File: src/rtl/param_stack_pkg.sv
// Shared constants for param_stack: default geometry and the {push,pop} op encoding.
package stack_pkg;

  localparam int STACK_WIDTH = 12;
  localparam int STACK_DEPTH = 8;

  // Encoded as {push, pop}.
  localparam logic [1:0] OP_IDLE = 2'b00;
  localparam logic [1:0] OP_POP  = 2'b01;
  localparam logic [1:0] OP_PUSH = 2'b10;
  localparam logic [1:0] OP_REPL = 2'b11;

endpackage

File: src/rtl/param_stack.sv
// Parametrised LIFO return stack with registered pop, replace path, sticky error flags.
// Define PARAM_STACK_WRAP_EN for circular mode (push on full overwrites the oldest entry).
module param_stack
  import stack_pkg::*;
#(
  parameter int  WIDTH = STACK_WIDTH,
  parameter int  DEPTH = STACK_DEPTH,
  localparam int CW    = $clog2(DEPTH + 1)
) (
  input  logic             clk,
  input  logic             rst,
  input  logic             push,
  input  logic             pop,
  input  logic [WIDTH-1:0] push_data,
  input  logic             clear_err,
  output logic [WIDTH-1:0] pop_data,
  output logic             pop_valid,
  output logic [WIDTH-1:0] top_data,
  output logic [CW-1:0]    count,
  output logic             full,
  output logic             empty,
  output logic             overflow,
  output logic             underflow
);

  localparam int AW = $clog2(DEPTH);

  logic [WIDTH-1:0] mem_q [DEPTH];
  logic [CW-1:0]    count_q, count_d;
  logic [WIDTH-1:0] pop_data_q, pop_data_d;
  logic             pop_valid_q, pop_valid_d;
  logic             ovf_q, ovf_d;
  logic             unf_q, unf_d;
  logic             we;
  logic [AW-1:0]    waddr, top_idx, push_idx;

`ifdef PARAM_STACK_WRAP_EN
  localparam int PW = CW + 1;
  logic [AW-1:0] bot_q, bot_d;

  // Logical offset from the bottom pointer to a physical slot; explicit
  // compare keeps non-power-of-2 depths correct.
  function automatic logic [AW-1:0] phys(input logic [CW-1:0] off);
    logic [PW-1:0] sum;
    sum = PW'(bot_q) + PW'(off);
    if (sum >= PW'(DEPTH)) sum = sum - PW'(DEPTH);
    return AW'(sum);
  endfunction
`else
  function automatic logic [AW-1:0] phys(input logic [CW-1:0] off);
    return AW'(off);
  endfunction
`endif

  assign full  = (count_q == CW'(DEPTH));
  assign empty = (count_q == '0);

  // When full, offset DEPTH wraps back to the bottom slot (only used in circular mode).
  assign push_idx = phys(full  ? '0 : count_q);
  assign top_idx  = phys(empty ? '0 : count_q - CW'(1));

  always_comb begin
    count_d     = count_q;
    pop_data_d  = pop_data_q;
    pop_valid_d = 1'b0;
    ovf_d       = ovf_q & ~clear_err;
    unf_d       = unf_q & ~clear_err;
    we          = 1'b0;
    waddr       = push_idx;
`ifdef PARAM_STACK_WRAP_EN
    bot_d       = bot_q;
`endif
    case ({push, pop})
      OP_PUSH: begin
        if (!full) begin
          we      = 1'b1;
          count_d = count_q + CW'(1);
        end else begin
          ovf_d = 1'b1;
`ifdef PARAM_STACK_WRAP_EN
          we    = 1'b1;
          bot_d = (bot_q == AW'(DEPTH - 1)) ? '0 : bot_q + AW'(1);
`endif
        end
      end
      OP_POP: begin
        if (!empty) begin
          pop_data_d  = mem_q[top_idx];
          pop_valid_d = 1'b1;
          count_d     = count_q - CW'(1);
        end else begin
          unf_d = 1'b1;
        end
      end
      OP_REPL: begin
        pop_valid_d = 1'b1;
        if (!empty) begin
          pop_data_d = mem_q[top_idx];
          we         = 1'b1;
          waddr      = top_idx;
        end else begin
          pop_data_d = push_data;
        end
      end
      default: ;
    endcase
  end

  always_ff @(posedge clk) begin
    if (rst) begin
      count_q     <= '0;
      pop_data_q  <= '0;
      pop_valid_q <= 1'b0;
      ovf_q       <= 1'b0;
      unf_q       <= 1'b0;
`ifdef PARAM_STACK_WRAP_EN
      bot_q       <= '0;
`endif
    end else begin
      count_q     <= count_d;
      pop_data_q  <= pop_data_d;
      pop_valid_q <= pop_valid_d;
      ovf_q       <= ovf_d;
      unf_q       <= unf_d;
`ifdef PARAM_STACK_WRAP_EN
      bot_q       <= bot_d;
`endif
    end
  end

  // Storage is not reset; the replace path reads and writes the same slot here.
  always_ff @(posedge clk) begin
    if (we && !rst) mem_q[waddr] <= push_data;
  end

  assign pop_data  = pop_data_q;
  assign pop_valid = pop_valid_q;
  assign top_data  = empty ? '0 : mem_q[top_idx];
  assign count     = count_q;
  assign overflow  = ovf_q;
  assign underflow = unf_q;

endmodule

File: config.mk
export PLATFORM = asap7
export DESIGN_NAME = param_stack
export DESIGN_NICKNAME = d
export VERILOG_FILES = /design/src/rtl/param_stack_pkg.sv /design/src/rtl/param_stack.sv
export SDC_FILE = /design/constraint.sdc
export NUM_CORES = 1
export LEC_CHECK = 0
export BUFFER_PORTS_ARGS = -buffer_cell BUFx2_ASAP7_75t_R
export CORE_ASPECT_RATIO = 0.7
export CORE_MARGIN = 1
export CORE_UTILIZATION = 50
export CORNER = TC
export CTS_BUF_LIST = BUFx8_ASAP7_75t_R
export DETAILED_ROUTE_END_ITERATION = 12
export HOLD_SLACK_MARGIN = 3.0
export PLACE_DENSITY = 0.73
export SYNTH_ARGS = -nofsm -noshare
export SYNTH_HDL_FRONTEND = slang
export SYNTH_SLANG_ARGS = --single-unit
File: constraint.sdc
# times in ps, capacitances in fF
create_clock -name clk -period 290 [get_ports clk]
set_input_delay 43.5 -clock clk [delete_from_list [all_inputs] [get_ports clk]]
set_output_delay 43.5 -clock clk [all_outputs]
set_load 1 [all_outputs]
==> impl_metrics.py <==
metrics = {
    "drt": {
        "ant_nets": 0,
        "vias_per_cell": 7.83,
        "drc": 0,
        "vias": 7046,
        "totalWireLength_um": 2280,
        "drtIter0Drc": 164,
        "wire_per_inst_um": 2.54,
        "first_pass_iters": 4,
    },
    "synth": {
        "ys_ff_latch": 115,
        "yosys_warnings": 1,
        "synthFlopType": "DFFHQNx1",
        "syn_nets": 702,
        "synthDistinctLibCells": 38,
        "synth-async-reset-ratio": 0,
        "postSynthAreaPerCell_um2": 0.133,
        "syn_area_um2": 91.3,
        "yosysSeqAreaShare": 0.367,
        "synthCells": 685,
    },
    "floorplanning": {
        "die_y_um": 13.3,
        "num_rows": 41,
        "dieArea_um2": 241,
        "io_pins": 50,
        "coreArea_um2": 178,
        "initial_core_util": 0.512,
        "die_w_um": 18.1,
    },
    "sta": {
        "max_freq_ghz": 2.66,
        "finalSetupViolCount": 124,
        "final-max-slew-violation-count": 0,
        "timing.final.ws_setup_ps": -86.4,
        "period_minus_slack_ps": 376,
        "fin_crit_sh": 1.30,
        "rsz0062_at_grt": "true",
        "fin_skew_ps": 3.87,
        "hold_viol": 0,
        "relSlewSlack": 0.779,
        "worstMarginPinSlew_ps": 70.7,
    },
    "placed_design": {
        "port_buffers": 49,
        "place_congestion": 0.603,
        "pre_cts_ws_ps": -23.1,
        "hpwlAfterDp_um": 1570,
    },
    "clocking": {
        "clk_latency_ps": 63,
        "root_buffer": "BUFx8",
        "cts_max_level": 4,
        "cts_num_sinks": 115,
        "numCtsBuffers": 17,
        "clockBufferDepth": 2,
        "cts_tree": "built",
        "clk_pin_slew_ps": 15,
    },
    "final_layout": {
        "final_layout_size_suffix_gt1_frac": 0.589,
        "layout_commonest_cell": "DFFHQNx1",
        "final_util": 0.638,
        "final_cell_mix": "DFFHQNx1, OA21x2, BUFx3",
        "fill_cells": 831,
        "nets": 823,
        "antenna_cells": 0,
        "syn_to_final_growth_pct": 24.5,
    },
    "global_route": {
        "grtUsagem2": 0.309,
        "overflow": 0,
        "globalRouteTotalUtil": 0.110,
        "use_m4": 0.0428,
        "use_m3": 0.176,
        "grt_max_degree": 36,
        "grt-busiest-layer": "M2",
        "grt_pass1_wl_um": 3300,
        "first_global_vias": 6068,
    },
    "run_status": {
        "outcome": "finished with violations",
        "violations": "setup timing",
    },
    "setup_path": {
        "critical_path_class": "flip-flop to primary output",
        "end_kind": "primary output",
        "cp_slowest_cell": "DFFHQNx2",
        "crit_path_max_incr_delay_ps": 76,
        "start_kind": "flip-flop",
        "cpLargestDelayFamily": "buffers and inverters",
        "worstPathRequired_ps": 247,
        "arrival_ps": 333,
        "worstPathCellList": "BUFx12f, BUFx6f, AO211x2, OA211x2, OR3x1, INVx1, BUFx3",
        "cp_max_fo": 35,
        "critPathBufInv": 4,
    },
    "run": {
        "max-cap-violations": 0,
    },
    "power_and_ir_drop": {
        "ir_drop_v": 0.0105,
        "p_leak_nw": 126,
        "power_density_nw_per_um2": 14400,
    },
    "worst_hold_path": {
        "hold_path_class": "primary input to flip-flop",
    },
}
[registers in the layout, indices dropped and copies added (netlist names)]
signal     count
pop_valid      1
mem_q         96
pop_data      12
count          4
underflow      1
overflow       1
[final timing paths]
path | endpoint | start | cells after the start | slack [ps]
worst max register to register | mem_q[0][3] | count[0] | 8 | -40
worst min-delay path | overflow | clear_err | 4 | 8
worst min register to register | mem_q[1][10] | mem_q[1][10] | 2 | 65
worst max-delay path | top_data[0] | count[0] | 7 | -86
[tightest hold or removal path, delay by kind of cell]
kind            cells  cell delay (ps)
buf+inv             2               21
compound gates      1               10
simple gates        1                9
[routing by layer]
layer	wire length, µm	share of wire
M6	2	0.00088
M2	971	0.43
M4	310	0.14
M7	0	0
M5	23	0.010
M3	974	0.43
[through the flow]
step / setup TNS, ps / hold WS (ps) / area [µm²] / std cells / power, mW
4_1_cts: -2933 / 7.26 / 108 / 883 / 1.60
2_1_floorplan: 0 / 36.3 / 91.4 / 685 / 1.04
5_1_grt: -4935 / 7.65 / 114 / 900 / 1.68
3_5_place_dp: -943 / 60.8 / 101 / 834 / 1.16
3_3_place_gp: -665 / 60.7 / 101 / 834 / 1.15
6_report: -4127 / 8.16 / 114 / 900 / 1.64
[area by class of cell]
type / instances / area, µm² / share of cell area
Tap cell: 82 / 2.39 / 0.0210
Clock buffer: 18 / 3.15 / 0.0277
Inverter: 38 / 1.76 / 0.0155
Clock inverter: 13 / 1.06 / 0.00937
Multi-Input combinational cell: 458 / 52.9 / 0.465
Timing Repair Buffer: 176 / 18.8 / 0.165
Sequential cell: 115 / 33.6 / 0.296
[where the power goes]
part           leakage (nW)  switching (mW)  internal, mW  total [mW]
combinational          95.2           0.197         0.306       0.503
clock                  5.50           0.205         0.229       0.434
sequential             25.4          0.0764         0.627       0.703
[cells in the mapped netlist (5+ instances only)]
cell type | n | area, µm²
AND2x2 | 18 | 1.57
AND3x1 | 12 | 1.05
AND4x1 | 12 | 1.22
AO211x2 | 27 | 6.30
AO21x1 | 31 | 2.71
AO21x2 | 9 | 0.919
AO22x1 | 11 | 1.44
AO32x1 | 13 | 1.52
BUFx2 | 48 | 3.50
BUFx3 | 14 | 1.22
BUFx6f | 9 | 1.31
DFFHQNx1 | 115 | 33.5
INVx1 | 33 | 1.44
INVx2 | 5 | 0.292
NAND2x1 | 89 | 7.79
NOR2x1 | 29 | 2.54
OA211x2 | 22 | 2.57
OA21x2 | 107 | 10.9
OA22x2 | 10 | 1.46
OR2x2 | 12 | 1.05
OR3x1 | 28 | 2.45
OR4x1 | 6 | 0.612
[cell families after synthesis]
logic type	Yosys count	synth area share
compound gates	242	0.325
simple gates	212	0.209
flops	115	0.367
buf+inv	112	0.0922
xor+xnor	4	0.00719
[what timing repair did]
item	CTS	global route
gates resized for setup	44	81
setup buffers	9	10
gates cloned	8	8
endpoints found under the hold margin	3	0
pin swaps	11	14
endpoints found under the setup margin	93	124
hold buffers	1	0
No activity file was read; power rests on OpenSTA's default activity.
